The PDK used here is IHP SG13G2 with a modified .lib file: the timing, capacitance and power values were changed, while the .lef, .gds and wire RC files are unchanged. All results below are for the modified .lib, and differ from what the original PDK gives.

===== config.mk =====
export PLATFORM = ihp-sg13g2
export DESIGN_NAME = rvs_station_flat
export DESIGN_NICKNAME = d
export VERILOG_FILES = /design/src/rtl/rvs_station_if.sv /design/src/rtl/rvs_station.sv /design/src/flat_wrapper.sv
export SDC_FILE = /design/constraint.sdc
export NUM_CORES = 1
export LEC_CHECK = 0
export BUFFER_PORTS_ARGS = -buffer_cell sg13g2_buf_2
export CORE_ASPECT_RATIO = 0.9
export CORE_MARGIN = 20
export CORE_UTILIZATION = 40
export DETAILED_ROUTE_END_ITERATION = 10
export LIB_FILES = /design/modified/sg13g2_stdcell_typ_1p20V_25C.lib
export MAX_ROUTING_LAYER = Metal4
export SLEW_MARGIN = 20
export SYNTH_ARGS = -nofsm -noshare
export SYNTH_HDL_FRONTEND = slang
export SYNTH_SLANG_ARGS = --single-unit

===== constraint.sdc =====
create_clock -name clk -period 2 [get_ports clk]
set_input_delay 0.4 -clock clk [delete_from_list [all_inputs] [get_ports clk]]
set_output_delay 0.4 -clock clk [all_outputs]
set_load 0.01 [all_outputs]

===== src/rtl/rvs_station_if.sv =====
// Interfaces for the reservation station:
//   dec2rvs_itf : decode/dispatch -> station (modports dec / rvs)
//   rvs2exu_itf : station -> execution unit  (modports rvs / exu)
//   cdb_itf     : common data bus broadcast  (modports mst / slv)

interface dec2rvs_itf #(
    parameter int TAG_W = 4,
    parameter int OPC_W = 4
);
    logic             req;
    logic             rdy;
    logic [TAG_W-1:0] tag;
    logic [OPC_W-1:0] opc;
    logic             src1_vld;
    logic             src2_vld;
    logic [TAG_W-1:0] src1_tag;
    logic [TAG_W-1:0] src2_tag;
    logic [31:0]      src1_wdata;
    logic [31:0]      src2_wdata;
    logic [11:0]      offset;

    modport dec (
        output req, opc, src1_vld, src2_vld, src1_tag, src2_tag,
               src1_wdata, src2_wdata, offset,
        input  rdy, tag
    );
    modport rvs (
        input  req, opc, src1_vld, src2_vld, src1_tag, src2_tag,
               src1_wdata, src2_wdata, offset,
        output rdy, tag
    );
endinterface

interface rvs2exu_itf #(
    parameter int TAG_W = 4,
    parameter int OPC_W = 4
);
    logic             req;
    logic             rdy;
    logic [TAG_W-1:0] tag;
    logic [OPC_W-1:0] opc;
    logic [31:0]      src1;
    logic [31:0]      src2;
    logic [11:0]      offset;

    modport rvs (
        output req, tag, opc, src1, src2, offset,
        input  rdy
    );
    modport exu (
        input  req, tag, opc, src1, src2, offset,
        output rdy
    );
endinterface

interface cdb_itf #(
    parameter int TAG_W = 4
);
    logic             wr;
    logic [TAG_W-1:0] tag;
    logic [31:0]      wdata;

    modport mst (output wr, tag, wdata);
    modport slv (input  wr, tag, wdata);
endinterface


===== src/rtl/rvs_station.sv =====
// Reservation station: holds dispatched ops until both operands are known
// (from dispatch or snooped off the CDB), then issues them to one EXU.
// A slot's tag {RVS_ID, slot} stays reserved until its own result returns
// on the CDB, so a tag is never in flight twice.
// Optional feature: define RVS_AGE_ORDER_EN for oldest-first issue via an
// age matrix; otherwise the lowest-index READY slot issues.

module rvs_station #(
    parameter int TAG_W  = 4,
    parameter int OPC_W  = 4,
    parameter int DEPTH  = 4,
    parameter int RVS_ID = 1
) (
    input  logic    clk,
    input  logic    rst_n,
    dec2rvs_itf.rvs dec,
    rvs2exu_itf.rvs exu,
    cdb_itf.slv     cdb
);

    localparam int SLOT_W = $clog2(DEPTH);
    localparam int ID_W   = TAG_W - SLOT_W;
    localparam logic [ID_W-1:0] ID = ID_W'(RVS_ID);

    typedef enum logic [1:0] {
        S_FREE   = 2'd0,
        S_WAIT   = 2'd1,
        S_READY  = 2'd2,
        S_ISSUED = 2'd3
    } slot_st_t;

    slot_st_t         r_state     [DEPTH];
    slot_st_t         w_state_nxt [DEPTH];
    logic [DEPTH-1:0] r_s1_vld, r_s2_vld;
    logic [DEPTH-1:0] w_s1_vld_nxt, w_s2_vld_nxt;
    logic [DEPTH-1:0] w_s1_cap, w_s2_cap;
    logic [TAG_W-1:0] r_s1_tag  [DEPTH];
    logic [TAG_W-1:0] r_s2_tag  [DEPTH];
    logic [31:0]      r_s1_data [DEPTH];
    logic [31:0]      r_s2_data [DEPTH];
    logic [OPC_W-1:0] r_opc     [DEPTH];
    logic [11:0]      r_off     [DEPTH];

    logic [DEPTH-1:0]  w_free, w_ready, w_rel_vec, w_alloc_vec;
    logic [SLOT_W-1:0] w_alloc_idx, w_sel_idx;
    logic              w_any_free, w_alloc, w_issue;
    logic              w_a_s1_hit, w_a_s2_hit;

    // Per-slot status decode, including release by a matching CDB write
    always_comb begin
        for (int i = 0; i < DEPTH; i++) begin
            w_free[i]    = (r_state[i] == S_FREE);
            w_ready[i]   = (r_state[i] == S_READY);
            w_rel_vec[i] = (r_state[i] == S_ISSUED) && cdb.wr &&
                           (cdb.tag == {ID, SLOT_W'(i)});
        end
    end

    // Lowest free slot for dispatch; depends on registered state only
    always_comb begin
        w_alloc_idx = '0;
        for (int i = DEPTH - 1; i >= 0; i--) begin
            if (w_free[i]) w_alloc_idx = SLOT_W'(i);
        end
        for (int i = 0; i < DEPTH; i++) begin
            w_alloc_vec[i] = w_alloc && (w_alloc_idx == SLOT_W'(i));
        end
    end

    assign w_any_free = |w_free;
    assign w_alloc    = dec.req && w_any_free;
    assign dec.rdy    = w_any_free;
    assign dec.tag    = {ID, w_alloc_idx};

    // Same-cycle CDB bypass for operands that are missing at dispatch
    assign w_a_s1_hit = cdb.wr && (cdb.tag == dec.src1_tag);
    assign w_a_s2_hit = cdb.wr && (cdb.tag == dec.src2_tag);

`ifdef RVS_AGE_ORDER_EN
    // r_age[i][j] = 1 means slot j was allocated before slot i
    logic [DEPTH-1:0] r_age [DEPTH];

    // Oldest READY slot: the one with no older READY slot
    always_comb begin
        w_sel_idx = '0;
        for (int i = 0; i < DEPTH; i++) begin
            if (w_ready[i] && ((r_age[i] & w_ready) == '0)) w_sel_idx = SLOT_W'(i);
        end
    end

    // Age matrix: new row = current occupancy; released slots drop out of every row
    always_ff @(posedge clk or negedge rst_n) begin
        if (!rst_n) begin
            for (int i = 0; i < DEPTH; i++) r_age[i] <= '0;
        end else begin
            for (int i = 0; i < DEPTH; i++) begin
                if (w_alloc_vec[i])    r_age[i] <= ~w_free & ~w_rel_vec;
                else if (w_rel_vec[i]) r_age[i] <= '0;
                else                   r_age[i] <= r_age[i] & ~w_rel_vec;
            end
        end
    end
`else
    // Lowest-index READY slot wins
    always_comb begin
        w_sel_idx = '0;
        for (int i = DEPTH - 1; i >= 0; i--) begin
            if (w_ready[i]) w_sel_idx = SLOT_W'(i);
        end
    end
`endif

    assign exu.req = |w_ready;
    assign w_issue = exu.req && exu.rdy;

    // Issue port contents, forced to zero when nothing is presented
    always_comb begin
        exu.tag    = '0;
        exu.opc    = '0;
        exu.src1   = '0;
        exu.src2   = '0;
        exu.offset = '0;
        if (exu.req) begin
            exu.tag    = {ID, w_sel_idx};
            exu.opc    = r_opc[w_sel_idx];
            exu.src1   = r_s1_data[w_sel_idx];
            exu.src2   = r_s2_data[w_sel_idx];
            exu.offset = r_off[w_sel_idx];
        end
    end

    // Per-slot next state: allocate, snoop, issue, release
    always_comb begin
        for (int i = 0; i < DEPTH; i++) begin
            w_state_nxt[i]  = r_state[i];
            w_s1_vld_nxt[i] = r_s1_vld[i];
            w_s2_vld_nxt[i] = r_s2_vld[i];
            w_s1_cap[i]     = 1'b0;
            w_s2_cap[i]     = 1'b0;
            case (r_state[i])
                S_FREE: begin
                    if (w_alloc_vec[i]) begin
                        w_s1_vld_nxt[i] = dec.src1_vld || w_a_s1_hit;
                        w_s2_vld_nxt[i] = dec.src2_vld || w_a_s2_hit;
                        w_state_nxt[i]  = (w_s1_vld_nxt[i] && w_s2_vld_nxt[i]) ? S_READY : S_WAIT;
                    end
                end
                S_WAIT: begin
                    if (!r_s1_vld[i] && cdb.wr && (cdb.tag == r_s1_tag[i])) begin
                        w_s1_vld_nxt[i] = 1'b1;
                        w_s1_cap[i]     = 1'b1;
                    end
                    if (!r_s2_vld[i] && cdb.wr && (cdb.tag == r_s2_tag[i])) begin
                        w_s2_vld_nxt[i] = 1'b1;
                        w_s2_cap[i]     = 1'b1;
                    end
                    if (w_s1_vld_nxt[i] && w_s2_vld_nxt[i]) w_state_nxt[i] = S_READY;
                end
                S_READY: begin
                    if (w_issue && (w_sel_idx == SLOT_W'(i))) w_state_nxt[i] = S_ISSUED;
                end
                S_ISSUED: begin
                    if (w_rel_vec[i]) begin
                        w_state_nxt[i]  = S_FREE;
                        w_s1_vld_nxt[i] = 1'b0;
                        w_s2_vld_nxt[i] = 1'b0;
                    end
                end
                default: w_state_nxt[i] = S_FREE;
            endcase
        end
    end

    // Slot control registers
    always_ff @(posedge clk or negedge rst_n) begin
        if (!rst_n) begin
            for (int i = 0; i < DEPTH; i++) r_state[i] <= S_FREE;
            r_s1_vld <= '0;
            r_s2_vld <= '0;
        end else begin
            for (int i = 0; i < DEPTH; i++) r_state[i] <= w_state_nxt[i];
            r_s1_vld <= w_s1_vld_nxt;
            r_s2_vld <= w_s2_vld_nxt;
        end
    end

    // Slot payload; validity is carried by the control registers above
    always_ff @(posedge clk) begin
        for (int i = 0; i < DEPTH; i++) begin
            if (w_alloc_vec[i]) begin
                r_opc[i]     <= dec.opc;
                r_off[i]     <= dec.offset;
                r_s1_tag[i]  <= dec.src1_tag;
                r_s2_tag[i]  <= dec.src2_tag;
                r_s1_data[i] <= dec.src1_vld ? dec.src1_wdata : cdb.wdata;
                r_s2_data[i] <= dec.src2_vld ? dec.src2_wdata : cdb.wdata;
            end else begin
                if (w_s1_cap[i]) r_s1_data[i] <= cdb.wdata;
                if (w_s2_cap[i]) r_s2_data[i] <= cdb.wdata;
            end
        end
    end

    // An own-station tag on the CDB must belong to an issued slot
    a_cdb_own_tag_issued: assert property (@(posedge clk) disable iff (!rst_n)
        (cdb.wr && (cdb.tag[TAG_W-1:SLOT_W] == ID)) |-> (r_state[cdb.tag[SLOT_W-1:0]] == S_ISSUED));

endmodule


===== src/flat_wrapper.sv =====
// flat-port wrapper written by rule: the top's interface ports become plain ports
module rvs_station_flat 
#(
    parameter int TAG_W  = 4,
    parameter int OPC_W  = 4,
    parameter int DEPTH  = 4,
    parameter int RVS_ID = 1
)
  (clk, rst_n, dec_req, dec_opc, dec_src1_vld, dec_src2_vld, dec_src1_tag, dec_src2_tag, dec_src1_wdata, dec_src2_wdata, dec_offset, dec_rdy, dec_tag, exu_req, exu_tag, exu_opc, exu_src1, exu_src2, exu_offset, exu_rdy, cdb_wr, cdb_tag, cdb_wdata);
  dec2rvs_itf #(.TAG_W(TAG_W), .OPC_W(OPC_W)) dec_i ();
  rvs2exu_itf #(.TAG_W(TAG_W), .OPC_W(OPC_W)) exu_i ();
  cdb_itf #(.TAG_W(TAG_W)) cdb_i ();
  input  logic clk;
  input  logic rst_n;
  input wire logic [$bits(dec_i.req)-1:0] dec_req;
  input wire logic [$bits(dec_i.opc)-1:0] dec_opc;
  input wire logic [$bits(dec_i.src1_vld)-1:0] dec_src1_vld;
  input wire logic [$bits(dec_i.src2_vld)-1:0] dec_src2_vld;
  input wire logic [$bits(dec_i.src1_tag)-1:0] dec_src1_tag;
  input wire logic [$bits(dec_i.src2_tag)-1:0] dec_src2_tag;
  input wire logic [$bits(dec_i.src1_wdata)-1:0] dec_src1_wdata;
  input wire logic [$bits(dec_i.src2_wdata)-1:0] dec_src2_wdata;
  input wire logic [$bits(dec_i.offset)-1:0] dec_offset;
  output wire logic [$bits(dec_i.rdy)-1:0] dec_rdy;
  output wire logic [$bits(dec_i.tag)-1:0] dec_tag;
  output wire logic [$bits(exu_i.req)-1:0] exu_req;
  output wire logic [$bits(exu_i.tag)-1:0] exu_tag;
  output wire logic [$bits(exu_i.opc)-1:0] exu_opc;
  output wire logic [$bits(exu_i.src1)-1:0] exu_src1;
  output wire logic [$bits(exu_i.src2)-1:0] exu_src2;
  output wire logic [$bits(exu_i.offset)-1:0] exu_offset;
  input wire logic [$bits(exu_i.rdy)-1:0] exu_rdy;
  input wire logic [$bits(cdb_i.wr)-1:0] cdb_wr;
  input wire logic [$bits(cdb_i.tag)-1:0] cdb_tag;
  input wire logic [$bits(cdb_i.wdata)-1:0] cdb_wdata;
  assign dec_i.req = dec_req;
  assign dec_i.opc = dec_opc;
  assign dec_i.src1_vld = dec_src1_vld;
  assign dec_i.src2_vld = dec_src2_vld;
  assign dec_i.src1_tag = dec_src1_tag;
  assign dec_i.src2_tag = dec_src2_tag;
  assign dec_i.src1_wdata = dec_src1_wdata;
  assign dec_i.src2_wdata = dec_src2_wdata;
  assign dec_i.offset = dec_offset;
  assign dec_rdy = dec_i.rdy;
  assign dec_tag = dec_i.tag;
  assign exu_req = exu_i.req;
  assign exu_tag = exu_i.tag;
  assign exu_opc = exu_i.opc;
  assign exu_src1 = exu_i.src1;
  assign exu_src2 = exu_i.src2;
  assign exu_offset = exu_i.offset;
  assign exu_i.rdy = exu_rdy;
  assign cdb_i.wr = cdb_wr;
  assign cdb_i.tag = cdb_tag;
  assign cdb_i.wdata = cdb_wdata;
  rvs_station #(.TAG_W(TAG_W), .OPC_W(OPC_W), .DEPTH(DEPTH), .RVS_ID(RVS_ID)) u_core (.clk(clk), .rst_n(rst_n), .dec(dec_i), .exu(exu_i), .cdb(cdb_i));
endmodule

===== ihp-sg13g2_excerpts/config.mk =====
# From ihp-sg13g2/config.mk (excerpt)
# The design's config.mk overrides what is set with ?=.
export DONT_USE_CELLS += \
sg13g2_lgcp_1 \
sg13g2_sighold \
sg13g2_slgcp_1 \
sg13g2_dfrbp_2
export IO_PLACER_V ?= Metal2
export IO_PLACER_H ?= Metal3
export CORE_MARGIN ?= 17.5
export PLACE_DENSITY ?= 0.65
export MIN_ROUTING_LAYER    ?= Metal2
export MAX_ROUTING_LAYER    ?= Metal5

===== ihp-sg13g2_excerpts/tech.lef =====
# From ihp-sg13g2/lef/sg13g2_tech.lef (excerpt)
LAYER Metal2
  TYPE ROUTING ;
  DIRECTION VERTICAL ;
  PITCH 0.48 ;
  WIDTH 0.20 ;
END Metal2
LAYER Metal3
  TYPE ROUTING ;
  DIRECTION HORIZONTAL ;
  PITCH 0.42 ;
  WIDTH 0.20 ;
END Metal3
LAYER Metal4
  TYPE ROUTING ;
  DIRECTION VERTICAL ;
  PITCH 0.48 ;
  WIDTH 0.20 ;
END Metal4
LAYER Metal5
  TYPE ROUTING ;
  DIRECTION HORIZONTAL ;
  PITCH 0.42 ;
  WIDTH 0.20 ;
END Metal5
# From ihp-sg13g2/lef/sg13g2_stdcell.lef (excerpt)
SITE CoreSite
  CLASS CORE ;
  SIZE 0.48 BY 3.78 ;
END CoreSite

===== ihp-sg13g2_excerpts/setRC.tcl =====
# From ihp-sg13g2/setRC.tcl (excerpt)
# kohm/um and pF/um, for estimates until the routed wires are extracted.
set_layer_rc -layer Metal2 -resistance 2.53519E-03 -capacitance 1.69121E-04
set_layer_rc -layer Metal3 -resistance 1.54329E-03 -capacitance 1.82832E-04
set_layer_rc -layer Metal4 -resistance 6.31424E-04 -capacitance 1.66454E-04
set_layer_rc -layer Metal5 -resistance 6.84051E-04 -capacitance 8.57431E-05
set_wire_rc -signal -resistance 2.07259E-03 -capacitance 1.73072E-04
set_wire_rc -clock -resistance 2.48603E-03 -capacitance 1.44812E-04

===== ihp-sg13g2_excerpts/modified/cells.lib =====
/* modified .lib: these are not the original PDK's values */
/* An excerpt, not the whole library; the values are the modified ones that the flow read. It holds,
   for a selection of cell families, the type with the most instances after synthesis (run 1). Some
   cells of the worst setup path after layout (run 1) are included. Delay tables are given for some
   arcs of that path, cut to the rows and columns near its slews and loads. Where several tables fit
   an arc's edges, the slowest sets its delay; tables that set no delay on this path are left out.
   Further tables are examples, with their first few index points only. Everything else is left out.
   */
/* /design/modified/sg13g2_stdcell_typ_1p20V_25C.lib (modified) */
library (sg13g2_stdcell_typ_1p20V_25C) {
  delay_model : table_lookup;
  capacitive_load_unit (1,pf);
  leakage_power_unit : "1pW";
  time_unit : "1ns";
  voltage_unit : "1V";
  nom_voltage : 1.2;
  power_lut_template (POWER_7x7ds1) {
    variable_1 : input_transition_time;
    variable_2 : total_output_net_capacitance;
  }
  lu_table_template (TIMING_DELAY_7x7ds1) {
    variable_1 : input_net_transition;
    variable_2 : total_output_net_capacitance;
  }
  power_lut_template (passive_POWER_7x1ds1) {
    variable_1 : input_transition_time;
  }
  cell (sg13g2_a221oi_1) {
    area : 14.5152;
    pin (Y) {
      direction : "output";
      function : "!((A1*A2)+(B1*B2)+C1)";
      max_capacitance : 0.3;
      timing () {
        related_pin : "B2";
        timing_sense : negative_unate;
        timing_type : combinational;
        when : "(A1 * !A2 * B1 * !C1)";
        cell_rise (TIMING_DELAY_7x7ds1) {
          index_1 ("0.0186, 0.0966");
          index_2 ("0.001, 0.0234");
          values ( \
            "0.158857, 0.454212", \
            "0.201675, 0.499633" \
          );
        }
      }
    }
    pin (A1) {
      direction : "input";
      capacitance : 0.00320387;
    }
    pin (A2) {
      direction : "input";
      capacitance : 0.00324267;
    }
    pin (B1) {
      direction : "input";
      capacitance : 0.00315849;
    }
    pin (B2) {
      direction : "input";
      capacitance : 0.00326224;
    }
    pin (C1) {
      direction : "input";
      capacitance : 0.00308437;
    }
  }
  cell (sg13g2_a22oi_1) {
    area : 10.8486;
    cell_leakage_power : 108.315;
    pin (Y) {
      direction : "output";
      function : "!((A1*A2)+(B1*B2))";
      max_capacitance : 0.3;
      internal_power () {
        related_pin : "B2";
        rise_power (POWER_7x7ds1) {
          index_1 ("0.0186, 0.0966");
          index_2 ("0.001, 0.0234");
          values ( \
            "0.00236625, 0.00258969", \
            "0.00212411, 0.00238293" \
          );
        }
      }
    }
    pin (A1) {
      direction : "input";
      capacitance : 0.0033519;
    }
    pin (A2) {
      direction : "input";
      capacitance : 0.00334335;
    }
    pin (B1) {
      direction : "input";
      capacitance : 0.0032809;
    }
    pin (B2) {
      direction : "input";
      capacitance : 0.00325662;
    }
  }
  cell (sg13g2_and2_1) {
    area : 9.072;
    cell_leakage_power : 118.345;
    pin (X) {
      direction : "output";
      function : "(A*B)";
      max_capacitance : 0.3;
      timing () {
        related_pin : "A";
        timing_sense : positive_unate;
        timing_type : combinational;
        cell_rise (TIMING_DELAY_7x7ds1) {
          index_1 ("0.0186, 0.0966");
          index_2 ("0.001, 0.0234");
          values ( \
            "0.0994462, 0.202623", \
            "0.147731, 0.252368" \
          );
        }
      }
    }
    pin (A) {
      direction : "input";
      capacitance : 0.00345788;
    }
    pin (B) {
      direction : "input";
      capacitance : 0.00344912;
    }
  }
  cell (sg13g2_buf_2) {
    area : 9.072;
    pin (X) {
      direction : "output";
      function : "A";
      max_capacitance : 0.6;
      timing () {
        related_pin : "A";
        timing_sense : positive_unate;
        timing_type : combinational;
        cell_rise (TIMING_DELAY_7x7ds1) {
          index_1 ("0.3294, 0.6408");
          index_2 ("0.001, 0.0468, 0.078");
          values ( \
            "0.178767, 0.268769, 0.319162", \
            "0.235096, 0.336666, 0.386531" \
          );
        }
      }
    }
    pin (A) {
      direction : "input";
      capacitance : 0.00335265;
    }
  }
  cell (sg13g2_buf_8) {
    area : 23.5872;
    cell_leakage_power : 768.886;
    pin (X) {
      direction : "output";
      function : "A";
      max_capacitance : 2.4;
    }
    pin (A) {
      direction : "input";
      capacitance : 0.0109642;
    }
  }
  cell (sg13g2_dfrbpq_1) {
    area : 48.9888;
    cell_leakage_power : 587.093;
    pin (Q) {
      direction : "output";
      function : "IQ";
      max_capacitance : 0.3;
      timing () {
        related_pin : "CLK";
        timing_sense : non_unate;
        timing_type : rising_edge;
        cell_fall (TIMING_DELAY_7x7ds1) {
          index_1 ("0.0186, 0.0966, 0.174");
          index_2 ("0.001, 0.0234");
          values ( \
            "0.168171, 0.227939", \
            "0.209164, 0.26907", \
            "0.236723, 0.296597" \
          );
        }
      }
    }
    pin (CLK) {
      direction : "input";
      capacitance : 0.00290816;
      internal_power () {
        rise_power (passive_POWER_7x1ds1) {
          index_1 ("0.0186, 0.0966");
          values ( \
            "0.0122619, 0.0118332" \
          );
        }
      }
    }
    pin (D) {
      direction : "input";
      capacitance : 0.0014906;
    }
    pin (RESET_B) {
      direction : "input";
      capacitance : 0.00534099;
    }
    ff (IQ,IQN) {
      clear : "RESET_B'";
      clocked_on : "CLK";
      next_state : "D";
    }
  }
  cell (sg13g2_inv_1) {
    area : 5.4432;
    cell_leakage_power : 78.124;
    pin (Y) {
      direction : "output";
      function : "!(A)";
      max_capacitance : 0.3;
      timing () {
        related_pin : "A";
        timing_sense : negative_unate;
        timing_type : combinational;
        cell_rise (TIMING_DELAY_7x7ds1) {
          index_1 ("0.0186, 0.0966, 0.174");
          index_2 ("0.001, 0.0234, 0.039");
          values ( \
            "0.0211816, 0.0874438, 0.131981", \
            "0.0410284, 0.1312, 0.177512", \
            "0.0509431, 0.165861, 0.217574" \
          );
        }
      }
    }
    pin (A) {
      direction : "input";
      capacitance : 0.00275275;
    }
  }
  cell (sg13g2_mux2_1) {
    area : 18.144;
    cell_leakage_power : 298.07;
    pin (X) {
      direction : "output";
      function : "(!S*A0)+(S*A1)";
      max_capacitance : 0.3;
      timing () {
        related_pin : "A0";
        timing_sense : positive_unate;
        timing_type : combinational;
        cell_rise (TIMING_DELAY_7x7ds1) {
          index_1 ("0.0186, 0.0966, 0.174");
          index_2 ("0.001, 0.0234, 0.039");
          values ( \
            "0.0777625, 0.147273, 0.190965", \
            "0.112718, 0.182556, 0.226343", \
            "0.136505, 0.207222, 0.25115" \
          );
        }
      }
    }
    pin (A0) {
      direction : "input";
      capacitance : 0.00264152;
    }
    pin (A1) {
      direction : "input";
      capacitance : 0.00274038;
    }
    pin (S) {
      direction : "input";
      capacitance : 0.00479779;
    }
  }
  cell (sg13g2_nand2_1) {
    area : 7.2576;
    cell_leakage_power : 54.4346;
    pin (Y) {
      direction : "output";
      function : "!(A*B)";
      max_capacitance : 0.3;
      internal_power () {
        related_pin : "B";
        rise_power (POWER_7x7ds1) {
          index_1 ("0.0186, 0.0966, 0.174");
          index_2 ("0.001, 0.0234, 0.039");
          values ( \
            "0.00201406, 0.00216639, 0.00214091", \
            "0.00185655, 0.00202584, 0.0020312", \
            "0.00197667, 0.00196217, 0.00200048" \
          );
        }
      }
    }
    pin (A) {
      direction : "input";
      capacitance : 0.00268391;
    }
    pin (B) {
      direction : "input";
      capacitance : 0.00276965;
    }
  }
  cell (sg13g2_nand2b_2) {
    area : 14.5152;
    pin (Y) {
      direction : "output";
      function : "!(!A_N*B)";
      max_capacitance : 0.6;
      timing () {
        related_pin : "A_N";
        timing_sense : positive_unate;
        timing_type : combinational;
        cell_fall (TIMING_DELAY_7x7ds1) {
          index_1 ("0.0186, 0.0966");
          index_2 ("0.001, 0.0468, 0.078");
          values ( \
            "0.106951, 0.239056, 0.323817", \
            "0.155431, 0.287821, 0.372692" \
          );
        }
      }
    }
    pin (A_N) {
      direction : "input";
      capacitance : 0.0020457;
    }
    pin (B) {
      direction : "input";
      capacitance : 0.00522256;
    }
  }
  cell (sg13g2_nor2_1) {
    area : 7.2576;
    cell_leakage_power : 104.484;
    pin (Y) {
      direction : "output";
      function : "!(A+B)";
      max_capacitance : 0.3;
    }
    pin (A) {
      direction : "input";
      capacitance : 0.00291905;
    }
    pin (B) {
      direction : "input";
      capacitance : 0.0028023;
    }
  }
  cell (sg13g2_nor2_2) {
    area : 10.8864;
    pin (Y) {
      direction : "output";
      function : "!(A+B)";
      max_capacitance : 0.3;
      timing () {
        related_pin : "B";
        timing_sense : negative_unate;
        timing_type : combinational;
        cell_fall (TIMING_DELAY_7x7ds1) {
          index_1 ("0.0186, 0.0966, 0.174, 0.3294");
          index_2 ("0.001, 0.0234, 0.039, 0.0648");
          values ( \
            "0.0246964, 0.059513, 0.0813186, 0.117197", \
            "0.0482916, 0.108812, 0.1368, 0.17743", \
            "0.0607273, 0.14108, 0.17688, 0.225453", \
            "0.0757225, 0.187942, 0.235681, 0.299752" \
          );
        }
      }
    }
    pin (A) {
      direction : "input";
      capacitance : 0.00557119;
    }
    pin (B) {
      direction : "input";
      capacitance : 0.00538015;
    }
  }
  cell (sg13g2_o21ai_1) {
    area : 9.072;
    cell_leakage_power : 135.505;
    pin (Y) {
      direction : "output";
      function : "!((A1+A2)*B1)";
      max_capacitance : 0.3;
      timing () {
        related_pin : "A1";
        timing_sense : negative_unate;
        timing_type : combinational;
        cell_rise (TIMING_DELAY_7x7ds1) {
          index_1 ("0.0186, 0.0966");
          index_2 ("0.001, 0.0234, 0.039");
          values ( \
            "0.0775361, 0.259407, 0.383941", \
            "0.110604, 0.296997, 0.42186" \
          );
        }
      }
    }
    pin (A1) {
      direction : "input";
      capacitance : 0.00330412;
    }
    pin (A2) {
      direction : "input";
      capacitance : 0.00327379;
    }
    pin (B1) {
      direction : "input";
      capacitance : 0.00314544;
    }
  }
  cell (sg13g2_or2_1) {
    area : 9.072;
    cell_leakage_power : 124.087;
    pin (X) {
      direction : "output";
      function : "(A+B)";
      max_capacitance : 0.3;
      timing () {
        related_pin : "A";
        timing_sense : positive_unate;
        timing_type : combinational;
        cell_rise (TIMING_DELAY_7x7ds1) {
          index_1 ("0.0186, 0.0966, 0.174");
          index_2 ("0.001, 0.0234");
          values ( \
            "0.064258, 0.139469", \
            "0.106625, 0.182432", \
            "0.133947, 0.210745" \
          );
        }
      }
    }
    pin (A) {
      direction : "input";
      capacitance : 0.00298719;
    }
    pin (B) {
      direction : "input";
      capacitance : 0.00277952;
    }
  }
  cell (sg13g2_tiehi) {
    area : 7.2576;
    cell_leakage_power : 40.6463;
    pin (L_HI) {
      direction : "output";
      function : "1";
    }
  }
  cell (sg13g2_xor2_1) {
    area : 14.5152;
    cell_leakage_power : 232.869;
    pin (X) {
      direction : "output";
      function : "(A^B)";
      max_capacitance : 0.3;
      timing () {
        related_pin : "A";
        timing_sense : non_unate;
        timing_type : combinational;
        cell_rise (TIMING_DELAY_7x7ds1) {
          index_1 ("0.0186, 0.0966, 0.174");
          index_2 ("0.001, 0.0234");
          values ( \
            "0.071646, 0.232614", \
            "0.106554, 0.272996", \
            "0.127917, 0.306989" \
          );
        }
      }
    }
    pin (A) {
      direction : "input";
      capacitance : 0.00637725;
    }
    pin (B) {
      direction : "input";
      capacitance : 0.00570053;
    }
  }
}

The following results are with the modified .lib, not the original.
**Yosys cells after proc, flatten, opt, wreduce, memory -nomap -nowiden**

Memories as Yosys holds them, arrays and structs flattened.
Index checks and enable logic that the tools add are counted.

- Word-level logic and storage cells: 321
- Memories: 6
- RAM bits: 352
- Bits in registers: 16
- Output and inout bits: 90

- Equal/unequal tests: 48
- Multiplexer cells: 164
- Bitwise gates (word level): 8
- Reduce and logical (&&, ||, !) cells: 83

Memory list:

| name | depth | bits a word | read ports | clocked after memory_dff | write ports | line | source |
|---|---|---|---|---|---|---|---|
| u_core.r_s1_data | 4 | 32 | 1 | 0 | 4 | rvs_station.sv:39 | `logic [31:0] r_s1_data [DEPTH];` |
| u_core.r_s2_data | 4 | 32 | 1 | 0 | 4 | rvs_station.sv:40 | `logic [31:0] r_s2_data [DEPTH];` |
| u_core.r_off | 4 | 12 | 1 | 0 | 1 | rvs_station.sv:42 | `logic [11:0] r_off [DEPTH];` |
| u_core.r_opc | 4 | 4 | 1 | 0 | 1 | rvs_station.sv:41 | `logic [OPC_W-1:0] r_opc [DEPTH];` |
| u_core.r_s1_tag | 4 | 4 | 4 | 0 | 1 | rvs_station.sv:37 | `logic [TAG_W-1:0] r_s1_tag [DEPTH];` |
| u_core.r_s2_tag | 4 | 4 | 4 | 0 | 1 | rvs_station.sv:38 | `logic [TAG_W-1:0] r_s2_tag [DEPTH];` |

Operator list:

| operator | count |
|---|---|
| two-way mux 32 bit | 12 |
| two-way mux 1 bit | 88 |
| two-way mux 2 bit | 37 |
| two-way mux 12 bit | 4 |
| OR reduction 4 bit | 11 |
| logical AND 1 bit | 41 |
| equality test 4 bit | 10 |
| two-way mux 4 bit | 10 |
| OR reduction 12 bit | 3 |
| case mux 2 bit (4 select lines) | 4 |
| equality test 2 bit, second input constant | 12 |
| case mux 1 bit (3 select lines) | 8 |
| equality test 4 x 3 -> 1 bit, second input constant | 4 |
| inequality test 2 x 1 -> 1 bit, second input constant | 8 |
| inequality test 2 bit, second input constant | 8 |
| AND reduction 4 bit | 4 |
| equality test 2 x 1 -> 1 bit, second input constant | 6 |
| logical NOT 2 bit | 6 |
| AND reduction 3 bit | 4 |
| nonzero test 3 bit | 4 |
| logical NOT 1 bit | 8 |
| OR 1 bit | 8 |
| two-way mux 3 bit | 1 |
| logical OR 1 bit | 2 |

**Logic depth before layout (Yosys ltp)**

Gate-level depths: netlist (run 1).

- Word-level depth: 13
- Gate-level depth with buffers: 13
- Mapped depth without buffers: 6

**Worst setup path before layout (run 1)**

Ideal clock, no wire load.

- Path type: flip-flop to output port
- Start point: reg u_core.r_state[2] in the netlist's numbering
- End point: out exu_src1[0]
- Data required time: 1.600 ns
- Setup slack: 0.062 ns
- Path buffers: 4
- Arrival time: 1.538 ns
- Stages on the path, launching flop included: 10
- Cells stage by stage: dfrbpq_1 -> buf_8 -> nand2b_1 -> buf_4 -> a221oi_1 -> nor2_2 -> buf_8 -> buf_8 -> a221oi_1 -> nor2_1

- Word-level cells in the longest chain between the ends: 6

Ends and longest elaborated chain:

| item | line | source |
|---|---|---|
| start: declaration | rvs_station.sv:32 | `slot_st_t r_state [DEPTH];` |
| equality test 2 bit (*) | rvs_station.sv:53 | `w_ready[i] = (r_state[i] == S_READY);` |
| two-way mux 2 bit (3 in series) | rvs_station.sv:108 | `if (w_ready[i]) w_sel_idx = SLOT_W'(i);` |
| memory read (4 x 32 bit) | - |  |
| two-way mux 32 bit (*) | rvs_station.sv:123 | `if (exu.req) begin` |
| end: declaration | flat_wrapper.sv:29 | `output wire logic [$bits(exu_i.src1)-1:0] exu_src1;` |

Mark *: on every way between the ends. The rest lies on a longest branch, timed or not.

**Final worst setup path (run 1)**

- Start point: reg u_core.r_state[2] in the netlist's numbering
- End point: out exu_src2[3]

- Word-level cells in the longest chain between the ends: 6

Ends and longest elaborated chain:

| item | line | source |
|---|---|---|
| equality test 2 bit (*) | rvs_station.sv:53 |  |
| two-way mux 2 bit (3 in series) | rvs_station.sv:108 |  |
| memory read (4 x 32 bit) | - |  |
| two-way mux 32 bit (*) | rvs_station.sv:123 |  |
| end: declaration | flat_wrapper.sv:30 | `output wire logic [$bits(exu_i.src2)-1:0] exu_src2;` |

Marks and branches as above.

**The excerpt's cells in the synthesized netlist (run 1)**

Cells by type:

| cell type | count | area of all instances (sq um) |
|---|---|---|
| nand2_1 | 433 | 3142.5 |
| dfrbpq_1 | 368 | 18027.9 |
| a22oi_1 | 313 | 3395.6 |
| inv_1 | 128 | 696.7 |
| a221oi_1 | 118 | 1712.8 |
| nor2_1 | 110 | 798.3 |
| mux2_1 | 96 | 1741.8 |
| buf_8 | 86 | 2028.5 |
| buf_2 | 45 | 408.2 |
| and2_1 | 42 | 381.0 |
| o21ai_1 | 24 | 217.7 |
| xor2_1 | 23 | 333.8 |
| nor2_2 | 7 | 76.2 |
| or2_1 | 7 | 63.5 |
| tiehi | 1 | 7.3 |
| other types (23) | 224 | 2913.9 |
| all cells | 2025 | 35945.9 |

**Cell delays on the worst setup path of the routed design (run 1)**

With extracted wires. A load is pins plus wire; the timer also models wire resistance, so a delay can differ from the table's value at that load.

- Path type: flip-flop to output port
- Clock arrival at the launching flip-flop: 0.3756 ns

Arcs:

| cell type | arc | edge in and out | wire delay to the input (ns) | slew at the input (ns) | load (pF) | arc delay (ns) | output arrival (ns) |
|---|---|---|---|---|---|---|---|
| dfrbpq_1 | CLK to Q | rise to fall | 0.0000 | 0.0315 | 0.0069 | 0.1906 | 0.5662 |
| nand2b_2 | A_N to Y | fall to fall | 0.0000 | 0.0330 | 0.0153 | 0.1570 | 0.7233 |
| a221oi_1 | B2 to Y | fall to rise | 0.0002 | 0.0778 | 0.0106 | 0.3183 | 1.0417 |
| nor2_2 | B to Y | rise to fall | 0.0001 | 0.2975 | 0.0426 | 0.2315 | 1.2733 |
| buf_8 | A to X | fall to fall | 0.0012 | 0.1615 | 0.0721 | 0.1713 | 1.4458 |
| buf_16 | A to X | fall to fall | 0.0018 | 0.0533 | 0.0318 | 0.0994 | 1.5470 |
| a221oi_1 | B1 to Y | fall to rise | 0.0011 | 0.0268 | 0.0172 | 0.3598 | 1.9079 |
| buf_2 | A to X | rise to rise | 0.0004 | 0.4003 | 0.0076 | 0.2050 | 2.1133 |
| nor2_2 | B to Y | rise to fall | 0.0001 | 0.0503 | 0.0045 | 0.0414 | 2.1548 |
| buf_2 | A to X | fall to fall | 0.0000 | 0.0413 | 0.0123 | 0.1015 | 2.2564 |

- Arrival time: 2.2566 ns
- Data required time: 1.6000 ns
- Setup slack: -0.6566 ns

The following results are with the modified .lib, not the original.
==> results of run 1 <==
==> placed cells by master, fill, tap and decap left out, types with 4 or more instances in the layout <==
cell	count
xnor2_1	17
nand2_1	431
xor2_1	23
nand4_1	4
a21oi_1	12
buf_16	72
or2_1	7
dfrbpq_1	367
nand3_1	10
inv_1	128
nor4_2	4
a221oi_1	118
nor2_1	99
nand2b_1	10
a22oi_1	313
buf_1	127
nor3_1	7
a21oi_2	4
nand2_2	36
a21o_1	6
nor4_1	5
mux2_1	96
buf_2	295
nor2_2	18
buf_8	89
nor2b_2	4
buf_4	36
o21ai_1	24
and2_1	42
tiehi	353
nor3_2	5
nand3b_1	4
==> flip-flops by register name (all words and copies together) (netlist names) <==
register          flops
u_core.r_opc         16
u_core.r_state        8
u_core.r_s1_tag      16
u_core.r_s1_vld       4
u_core.r_s2_tag      16
u_core.r_s1_data    128
u_core.r_s2_vld       4
u_core.r_off         48
u_core.r_s2_data    128
==> worst min-delay path by stage <==
stage | start | end | slack, ns | depth (start not counted)
3_5_place_dp | u_core.r_opc[1][3]$_DFFE_PP_ | u_core.r_opc[1][3]$_DFFE_PP_ | 0.33 | 1
3_3_place_gp | u_core.r_s2_vld[1]$_DFFE_PN0P_ | u_core.r_s2_vld[1]$_DFFE_PN0P_ | 0.33 | 2
4_1_cts | dec_src1_wdata[11] | u_core.r_s1_data[3][11]$_DFFE_PP_ | 0.19 | 3
6_report | dec_src2_wdata[27] | u_core.r_s2_data[0][27]$_DFFE_PP_ | 0.26 | 3
5_1_grt | dec_src1_wdata[11] | u_core.r_s1_data[3][11]$_DFFE_PP_ | 0.20 | 3
2_1_floorplan | u_core.r_s2_vld[1]$_DFFE_PN0P_ | u_core.r_s2_vld[1]$_DFFE_PN0P_ | 0.30 | 2
==> per-stage QoR <==
step,utilization,setup WS (ns),cell area (um2)
floorplan,-,0.06231,38520
global placement,0.4634,-0.5675,40940
detailed placement,0.4634,-0.5254,40940
CTS,0.4974,-0.7175,43940
global route,0.5014,-0.8083,44290
finish,0.5014,-0.6565,44290
==> layer usage <==
layer	vias to the layer above	global-route usage
Metal1	8504	-
Metal2	7816	0.2258
Metal3	535	0.1639
Metal4	0	0.008169
Metal5	-	-
==> cell type report <==
class	count	area, um2
Fill cell	5050	44050
Sequential cell	368	18030
Multi-Input combinational cell	1308	13500
Timing Repair Buffer	562	6900
Clock buffer	57	2586
Tie cell	355	2576
Inverter	128	696.7
==> critical path: cells and delay by family, from the launching register on <==
kind	cells	cell delay [ns]
AO/OA/AOI/OAI	2	0.68
buffers and inverters	4	0.57
flip-flops	1	0.19
AND/OR/NAND/NOR	3	0.43
==> power by group <==
| group | switching, W | internal, W | total, W |
|---|---|---|---|
| sequential | 0.00129 | 0.0163 | 0.0176 |
| combinational | 0.00611 | 0.00589 | 0.0120 |
| clock | 0.00249 | 0.00422 | 0.00671 |
==> timing repair <==
action | in CTS | in global routing
hold endpoints to repair | 0 | 0
setup buffers | 18 | 5
endpoints found under the setup margin | 132 | 259
pin swaps | 24 | 40
resized for setup | 33 | 40
gates cloned | 0 | 0
==> logic make-up (layout without fill, tap and decap cells) <==
group                  count (synthesis)  count (layout)  share of synthesized area
AO/OA/AOI/OAI                        477             477                     0.1545
AND/OR/NAND/NOR                      695             695                     0.1540
flip-flops                           368             368                     0.5015
XOR/XNOR                              40              40                    0.01615
other                                  2             355                  0.0004038
buffers and inverters                347             747                     0.1250
multiplexers                          96              96                    0.04846
==> results.yml, run 1 <==
outcome:
  status: "finished with violations"
  violations: "negative setup slack"
synthesis:
  synth_area_um2: 35960
  synthTopCellsByArea: "dfrbpq_1, a22oi_1, nand2_1, buf_8, mux2_1"
  seq_area_frac_synth: 0.5015
  synth_common_cells: "nand2_1, dfrbpq_1, a22oi_1, inv_1, a221oi_1"
  ys_ff_latch: 368
  yosysMostFrequentCell: "nand2_1"
  synth.top_cell.area_share: 0.5015
  avgSynthCellArea_um2: 17.76
  synthCells: 2025
  ys_types: 38
  yosys.area.top_type: "dfrbpq_1"
  synth_flop_cell: "dfrbpq_1"
  yosysWarningCount: 1
placed_design:
  place_inst: 2699
  port_buffers: 217
  gp_congestion: 0.6816
  dp_hpwl_mm: 68.83
drt:
  wire_per_inst_um: 32.21
  drc: 0
  metal4_length_mm: 4.217
  viasPerCell: 6.067
  final_antenna_net_count: 0
  metal2_length_mm: 44.60
  first_pass_iters: 5
  wl_metal3_mm: 40.65
  highest_layer: "Metal4"
  routed_wl_mm: 89.47
  num_vias: 16860
  drtIter0Drc: 1129
grt:
  grt_util_all_layers: 0.1350
  gr-total-overflow: 0
  antenna_found_initial: 0
  grt_pass1_vias: 17630
  grt_max_degree: 9
  grt_pass1_wl_mm: 132.2
clock_network:
  root_buffer: "buf_16"
  clkLatencyLatePin_ns: 0.38
  clock_tree.buffer_depth: 3
  cts_tree: "done"
  clock-sinks: 368
  htreeDepth: 3
  clkTransAtPathRegs_ns: 0.03
  ctsHoldBuffers: 0
  cts_made_buffers: 55
final_layout:
  nets: 2909
  drive_gt1_frac: 0.2037
  stdcell_count: 2778
  diodes: 0
  synthToLayoutAreaGrowth_pct: 23.18
timing:
  holdWs_ns: 0.2590
  drv_fanout: 0
  setup_ws_ns: -0.6565
  period_needed_ns: 2.657
  rsz0062_at_grt: "true"
  relSlewSlack: 0.8404
  finalHoldViolCount: 0
  fin_crit_sh: 1.328
  tns_ns: -41.31
  max_freq_ghz: 0.3764
  worst_pin_slew_ns: 0.4003
  setup_violations: 82
  slew_viol_final: 0
  finClkSkew_ns: 0.01203
floorplanning:
  taps: 0
  die_w_um: 356.0
  boundaryPins: 221
  start_util: 0.4070
  row_count: 74
  core_um2: 88350
  die_h_um: 324.4
  die-area_um2: 115500
setup_path:
  slowest_stage: "a221oi_1"
  start_kind: "flop"
  r2r_slack_ns: 0.09
  critPathKind: "reg -> out"
  crit_chain: "nand2b_2 > a221oi_1 > nor2_2 > buf_8 > buf_16 > a221oi_1 > buf_2 > nor2_2 > buf_2"
  crit_end: "exu_src2[3]"
  cp-end-kind: "output pin"
  r2r-end: "u_core.r_s2_data[1][1]$_DFFE_PP_"
  critPathRequiredTime_ns: 1.60
  slowest_delay_ns: 0.36
  reg2reg_depth: 11
  cp_max_fo: 5
  reg2reg_from: "u_core.r_state[6]$_DFFE_PN0P_"
  critical_path.startpoint: "u_core.r_state[2]$_DFFE_PN0P_"
  worst_ep_arrival_time_ns: 2.26
pwr:
  ir_drop_uv: 18170
  power.leakage_nw: 2360
  total_power_w: 0.03629
  powerDensity_nw_per_um2: 819.3
flow_run:
  max-cap-violations: 0
hold_path:
  hold_path_class: "in -> reg"
No activity file was read; power rests on OpenSTA's default activity.
==> run 2: changes to the inputs <==
==> constraint.sdc (replaced) <==
create_clock -name clk -period 2 [get_ports clk]
set_input_delay 0.1 -clock clk [delete_from_list [all_inputs] [get_ports clk]]
set_output_delay 0.1 -clock clk [all_outputs]
set_load 0.01 [all_outputs]
The following results are with the modified .lib, not the original.
==> run 2 against run 1 <==
Effect of this change:
- combinational power hardly changed
- clock power about the same
- highest routed layer unchanged
- clock skew grew 0.0017 ns
- the flow still finishes with violations (negative setup slack)
- setup slack gained 0.36 ns
- power down 0.91%
- clock-buffer cell count did not move
- register-to-register slack about the same
==> results.yml, run 2 (synthesis gave the netlist of run 1 again) <==
drt:
  drc: 0
  metal4_length_mm: 4.346
  final_antenna_net_count: 0
  num_vias: 17040
  metal2_length_mm: 44.75
  viasPerCell: 6.043
  highest_layer: "Metal4"
  wire_per_inst_um: 31.85
  routed_wl_mm: 89.80
  drtIter0Drc: 1186
  wl_metal3_mm: 40.69
  first_pass_iters: 5
clock_network:
  clock_tree.buffer_depth: 3
  clkLatencyLatePin_ns: 0.38
  root_buffer: "buf_16"
  cts_tree: "done"
  htreeDepth: 3
  cts_made_buffers: 55
  clkTransAtPathRegs_ns: 0.03
  clock-sinks: 368
timing:
  setup_violations: 80
  fin_crit_sh: 1.146
  finalHoldViolCount: 0
  drv_fanout: 0
  relSlewSlack: 0.8104
  slew_viol_final: 0
  finClkSkew_ns: 0.01368
  tns_ns: -11.29
  period_needed_ns: 2.292
  max_freq_ghz: 0.4363
  setup_ws_ns: -0.2918
  worst_pin_slew_ns: 0.4754
  rsz0062_at_grt: "true"
final_layout:
  reg.largest.list: "u_core.r_s1_data (128), u_core.r_s2_data (128), u_core.r_off (48)"
  fillCellCount: 4969
  nets: 2949
  final_cell_mix: "nand2_1, dfrbpq_1, tiehi, a22oi_1, buf_2"
  drive_gt1_frac: 0.1888
  multi_input_area_um2: 13490
  final_common_cell: "nand2_1"
  design_area_um2: 44890
  seq_area_um2: 18040
  synthToLayoutAreaGrowth_pct: 24.85
setup_path:
  worst_ep_arrival_time_ns: 2.19
  crit_chain: "nand2b_2 > a221oi_1 > nor2_2 > buf_8 > buf_8 > buf_1 > a221oi_1 > nor2_1 > buf_2"
  start_kind: "flop"
  reg2reg_depth: 9
  slowest_stage: "a221oi_1"
  crit_buf_inv: 4
  crit_end: "exu_src2[21]"
  cp_max_fo: 8
  reg2reg_from: "u_core.r_state[5]$_DFFE_PN0P_"
  crit_family: "compound AO/OA/AOI/OAI gates"
  r2r_slack_ns: 0.08
  slowest_delay_ns: 0.40
  cp.depth: 9
  critPathKind: "reg -> out"
  critical_path.startpoint: "u_core.r_state[2]$_DFFE_PN0P_"
  critPathRequiredTime_ns: 1.90
  r2r-end: "u_core.r_s2_data[2][9]$_DFFE_PP_"
  cp-end-kind: "output pin"
floorplanning:
  die_h_um: 324.4
  die-area_um2: 115500
  die_w_um: 356.0
  row_count: 74
  core_um2: 88350
  start_util: 0.4070
  taps: 0
  boundaryPins: 221
placed_design:
  gp_congestion: 0.6652
  dp_hpwl_mm: 68.09
  port_buffers: 217
  dpl_cell_area_um2: 39830
  pre_cts_slack_ns: -0.1992
outcome:
  violations: "negative setup slack"
  status: "finished with violations"
grt:
  grt_pass1_wl_mm: 133.1
  gr-total-overflow: 0
  antenna_found_initial: 1
  grt_pass1_vias: 17710
  grt_max_degree: 9
  grt_util_all_layers: 0.1360
flow_run:
  max-cap-violations: 0
pwr:
  total_power_w: 0.03596
  ir_drop_uv: 16310
  powerDensity_nw_per_um2: 801.0
  power.leakage_nw: 2348
hold_path:
  hold_path_class: "in -> reg"
## run 2: cell types whose count changed in the layout (fill, tap and decap cells not counted), sizes merged
| cell | before | now |
|---|---|---|
| antennanp | 0 | 1 |
| dlygate4sd3 | 0 | 89 |
| buf | 619 | 570 |
## run 2: per-stage QoR
step	hold WS [ns]	cells	util
after floorplan	0.2057	2378	-
after detailed placement	0.3305	2648	0.4508
after global routing	0.04688	2819	0.5081
final	0.07434	2819	0.5081
after CTS	0.04031	2814	0.5044
after global placement	0.3258	2647	0.4507
## run 2: worst min-delay path by stage
stage | cells after the start | startpoint | slack, ns | endpoint
2_1_floorplan | 0 | rst_n | 0.21 | u_core.r_s1_vld[0]$_DFFE_PN0P_
5_1_grt | 3 | cdb_wdata[20] | 0.05 | u_core.r_s1_data[1][20]$_DFFE_PP_
3_5_place_dp | 1 | u_core.r_opc[1][1]$_DFFE_PP_ | 0.33 | u_core.r_opc[1][1]$_DFFE_PP_
4_1_cts | 3 | cdb_wdata[19] | 0.04 | u_core.r_s1_data[2][19]$_DFFE_PP_
6_report | 3 | dec_req | 0.07 | u_core.r_state[7]$_DFFE_PN0P_
3_3_place_gp | 2 | u_core.r_s2_vld[1]$_DFFE_PN0P_ | 0.33 | u_core.r_s2_vld[1]$_DFFE_PN0P_
## run 2: layer usage
layer	global-route usage	up-vias
Metal1	-	8576
Metal3	0.1634	590
Metal4	0.003795	0
Metal2	0.2339	7870
Metal5	-	-
## run 2: tightest hold or removal path, cell delays in order
cell and delay, ns:
buf_2 0.12, nand2_1 0.07, a221oi_1 0.11
## run 2: what timing repair did
| item | 4_1_cts | 5_1_grt |
|---|---|---|
| setup endpoints to repair | 82 | 200 |
| setup buffers | 20 | 5 |
| hold endpoints to repair | 321 | 0 |
| pin swaps | 30 | 43 |
| gates resized for setup | 85 | 36 |
| hold buffers | 89 | 0 |
## run 2: where the power goes
| group | internal [W] | total (W) | switching, W |
|---|---|---|---|
| clock network | 0.00422 | 0.00671 | 0.00249 |
| registers | 0.0163 | 0.0176 | 0.00128 |
| logic | 0.00565 | 0.0117 | 0.00601 |
| total | 0.0262 | 0.0360 | 0.00978 |
## run 2: final cells by class
type,instances,area share
sequential,368,0.4019
multi-input combinational,1308,0.3005
timing repair buffer,602,0.1669
clock buffer,57,0.05759
tie,355,0.05739
inverter,128,0.01556
antenna,1,0.0001213
==> run 3: changes to the inputs <==
==> constraint.sdc (replaced) <==
create_clock -name clk -period 2.2 [get_ports clk]
set_input_delay 0.11 -clock clk [delete_from_list [all_inputs] [get_ports clk]]
set_output_delay 0.11 -clock clk [all_outputs]
set_load 0.01 [all_outputs]
The following results are with the modified .lib, not the original.
==> run 3 against run 2 <==
Effect of this change:
- the flow still finishes with violations (negative setup slack)
- sequential cell count is the same
- final cell count about the same
- clock skew rose by 0.0073 ns
- global-route usage about the same
- power is 9.8% lower
- wire length hardly changed
- design area is 1.4% lower
- via count grew 0.89%
- clock-buffer cell count did not move
- largest power group unchanged
==> results.yml, run 3 (synthesis gave the netlist of run 1 again) <==
outcome:
  status: "finished with violations"
  violations: "negative setup slack"
clock_network:
  cts_made_buffers: 55
  clock_tree.buffer_depth: 3
  htreeDepth: 3
  clkTransAtPathRegs_ns: 0.03
  cts_tree: "done"
  clock-sinks: 368
  clkLatencyLatePin_ns: 0.38
  root_buffer: "buf_16"
setup_path:
  worst_ep_arrival_time_ns: 2.21
  slowest_delay_ns: 0.33
  crit_chain: "nand2b_2 > a221oi_1 > nor2_2 > buf_2 > buf_8 > buf_8 > buf_2 > a221oi_1 > nor2_1 > buf_2"
  critical_path.startpoint: "u_core.r_state[2]$_DFFE_PN0P_"
  cp-end-kind: "output pin"
  crit_buf_inv: 5
  critPathKind: "reg -> out"
  crit_family: "compound AO/OA/AOI/OAI gates"
  critPathRequiredTime_ns: 2.09
  start_kind: "flop"
  cp_max_fo: 7
  cpMostUsedCell: "buf_2"
  slowest_stage: "a221oi_1"
  reg2reg_from: "u_core.r_state[6]$_DFFE_PN0P_"
floorplanning:
  core_um2: 88350
  die_w_um: 356.0
  row_count: 74
  boundaryPins: 221
  taps: 0
  die_h_um: 324.4
  die-area_um2: 115500
  start_util: 0.4070
final_layout:
  drive_gt1_frac: 0.1703
  synthToLayoutAreaGrowth_pct: 23.14
  diodes: 0
  final_common_cell: "nand2_1"
  nets: 2949
  post-route-util: 0.5012
  stdcell_count: 2818
  final_cell_mix: "nand2_1, dfrbpq_1, tiehi, a22oi_1, buf_2"
  reg.largest.list: "u_core.r_s1_data (128), u_core.r_s2_data (128), u_core.r_off (48)"
grt:
  grt_pass1_vias: 17840
  gr-total-overflow: 0
  grt_max_degree: 9
  grt_pass1_wl_mm: 133.3
  antenna_found_initial: 0
  grt_util_all_layers: 0.1357
drt:
  num_vias: 17190
  drtIter0Drc: 1143
  final_antenna_net_count: 0
  viasPerCell: 6.099
  drc: 0
  wire_per_inst_um: 31.87
  routed_wl_mm: 89.82
  first_pass_iters: 5
hold_path:
  hold_path_class: "in -> reg"
  worstHoldStart: "dec_req"
pwr:
  power.leakage_nw: 2353
  total_power_w: 0.03243
  ir_drop_uv: 25700
  powerDensity_nw_per_um2: 732.5
timing:
  tns_ns: -2.017
  worst_pin_slew_ns: 0.5492
  drv_fanout: 0
  holdWs_ns: 0.08661
  relSlewSlack: 0.7810
  finClkSkew_ns: 0.02095
  fin_crit_sh: 1.057
  rsz0062_at_grt: "true"
  setup_violations: 46
  slew_viol_final: 0
  finalHoldViolCount: 0
  max_freq_ghz: 0.4301
  period_needed_ns: 2.325
  setup_ws_ns: -0.1250
placed_design:
  place_inst: 2638
  gp_congestion: 0.6617
  port_buffers: 217
  dp_hpwl_mm: 68.46
flow_run:
  max-cap-violations: 0
run 3: layout make-up:
type,instances,area (um2)
timing repair buffer,602,6897
sequential,368,18040
fill,5026,44070
inverter,128,698.5
clock buffer,57,2586
multi-input combinational,1308,13480
tie,355,2576
run 3: where the power goes:
group	internal, W	total, W	switching, W
Sequential	0.0148	0.0160	0.00117
Combinational	0.00489	0.0104	0.00546
Clock	0.00383	0.00609	0.00225
Total	0.0235	0.0324	0.00889
run 3: worst paths after layout:
path	depth (start not counted)	slack [ns]	to
max in group asynchronous	4	1.14	u_core.r_s1_vld[0]$_DFFE_PN0P_
max	10	-0.12	exu_src1[2]
min	3	0.09	u_core.r_state[7]$_DFFE_PN0P_
min in group asynchronous	2	0.45	u_core.r_s2_vld[3]$_DFFE_PN0P_
max reg2reg	8	0.14	u_core.r_s1_data[1][27]$_DFFE_PP_
min reg2reg	1	0.34	u_core.r_opc[0][0]$_DFFE_PP_
run 3: layer usage:
metal / GRT usage / vias to the layer above / wire length (um)
Metal5: - / - / 0
Metal2: 0.2322 / 8016 / 44550
Metal1: - / 8579 / -
Metal4: 0.003723 / 0 / 4241
Metal3: 0.1642 / 592 / 41030
run 3: worst register-to-register path, stage delays in order (launching register included):
cell	delay [ns]
dfrbpq_1	0.20
buf_1	0.16
o21ai_1	0.34
nor2_1	0.22
a21oi_1	0.24
buf_4	0.23
buf_1	0.27
a22oi_1	0.18
nand2_1	0.08
run 3: what timing repair did:
item	4_1_cts	5_1_grt
setup buffers	23	11
endpoints found under the hold margin	324	0
pin swaps	23	39
resized for setup	84	30
hold buffers	89	0
setup endpoints to repair	82	158
run 3: through the flow:
stage | cell area, um2 | worst slack (ns)
floorplan | 38520 | 0.5272
detailed placement | 39180 | -0.09117
global placement | 39180 | -0.04002
CTS | 43910 | -0.1929
finish | 44280 | -0.1250
global route | 44280 | -0.2676
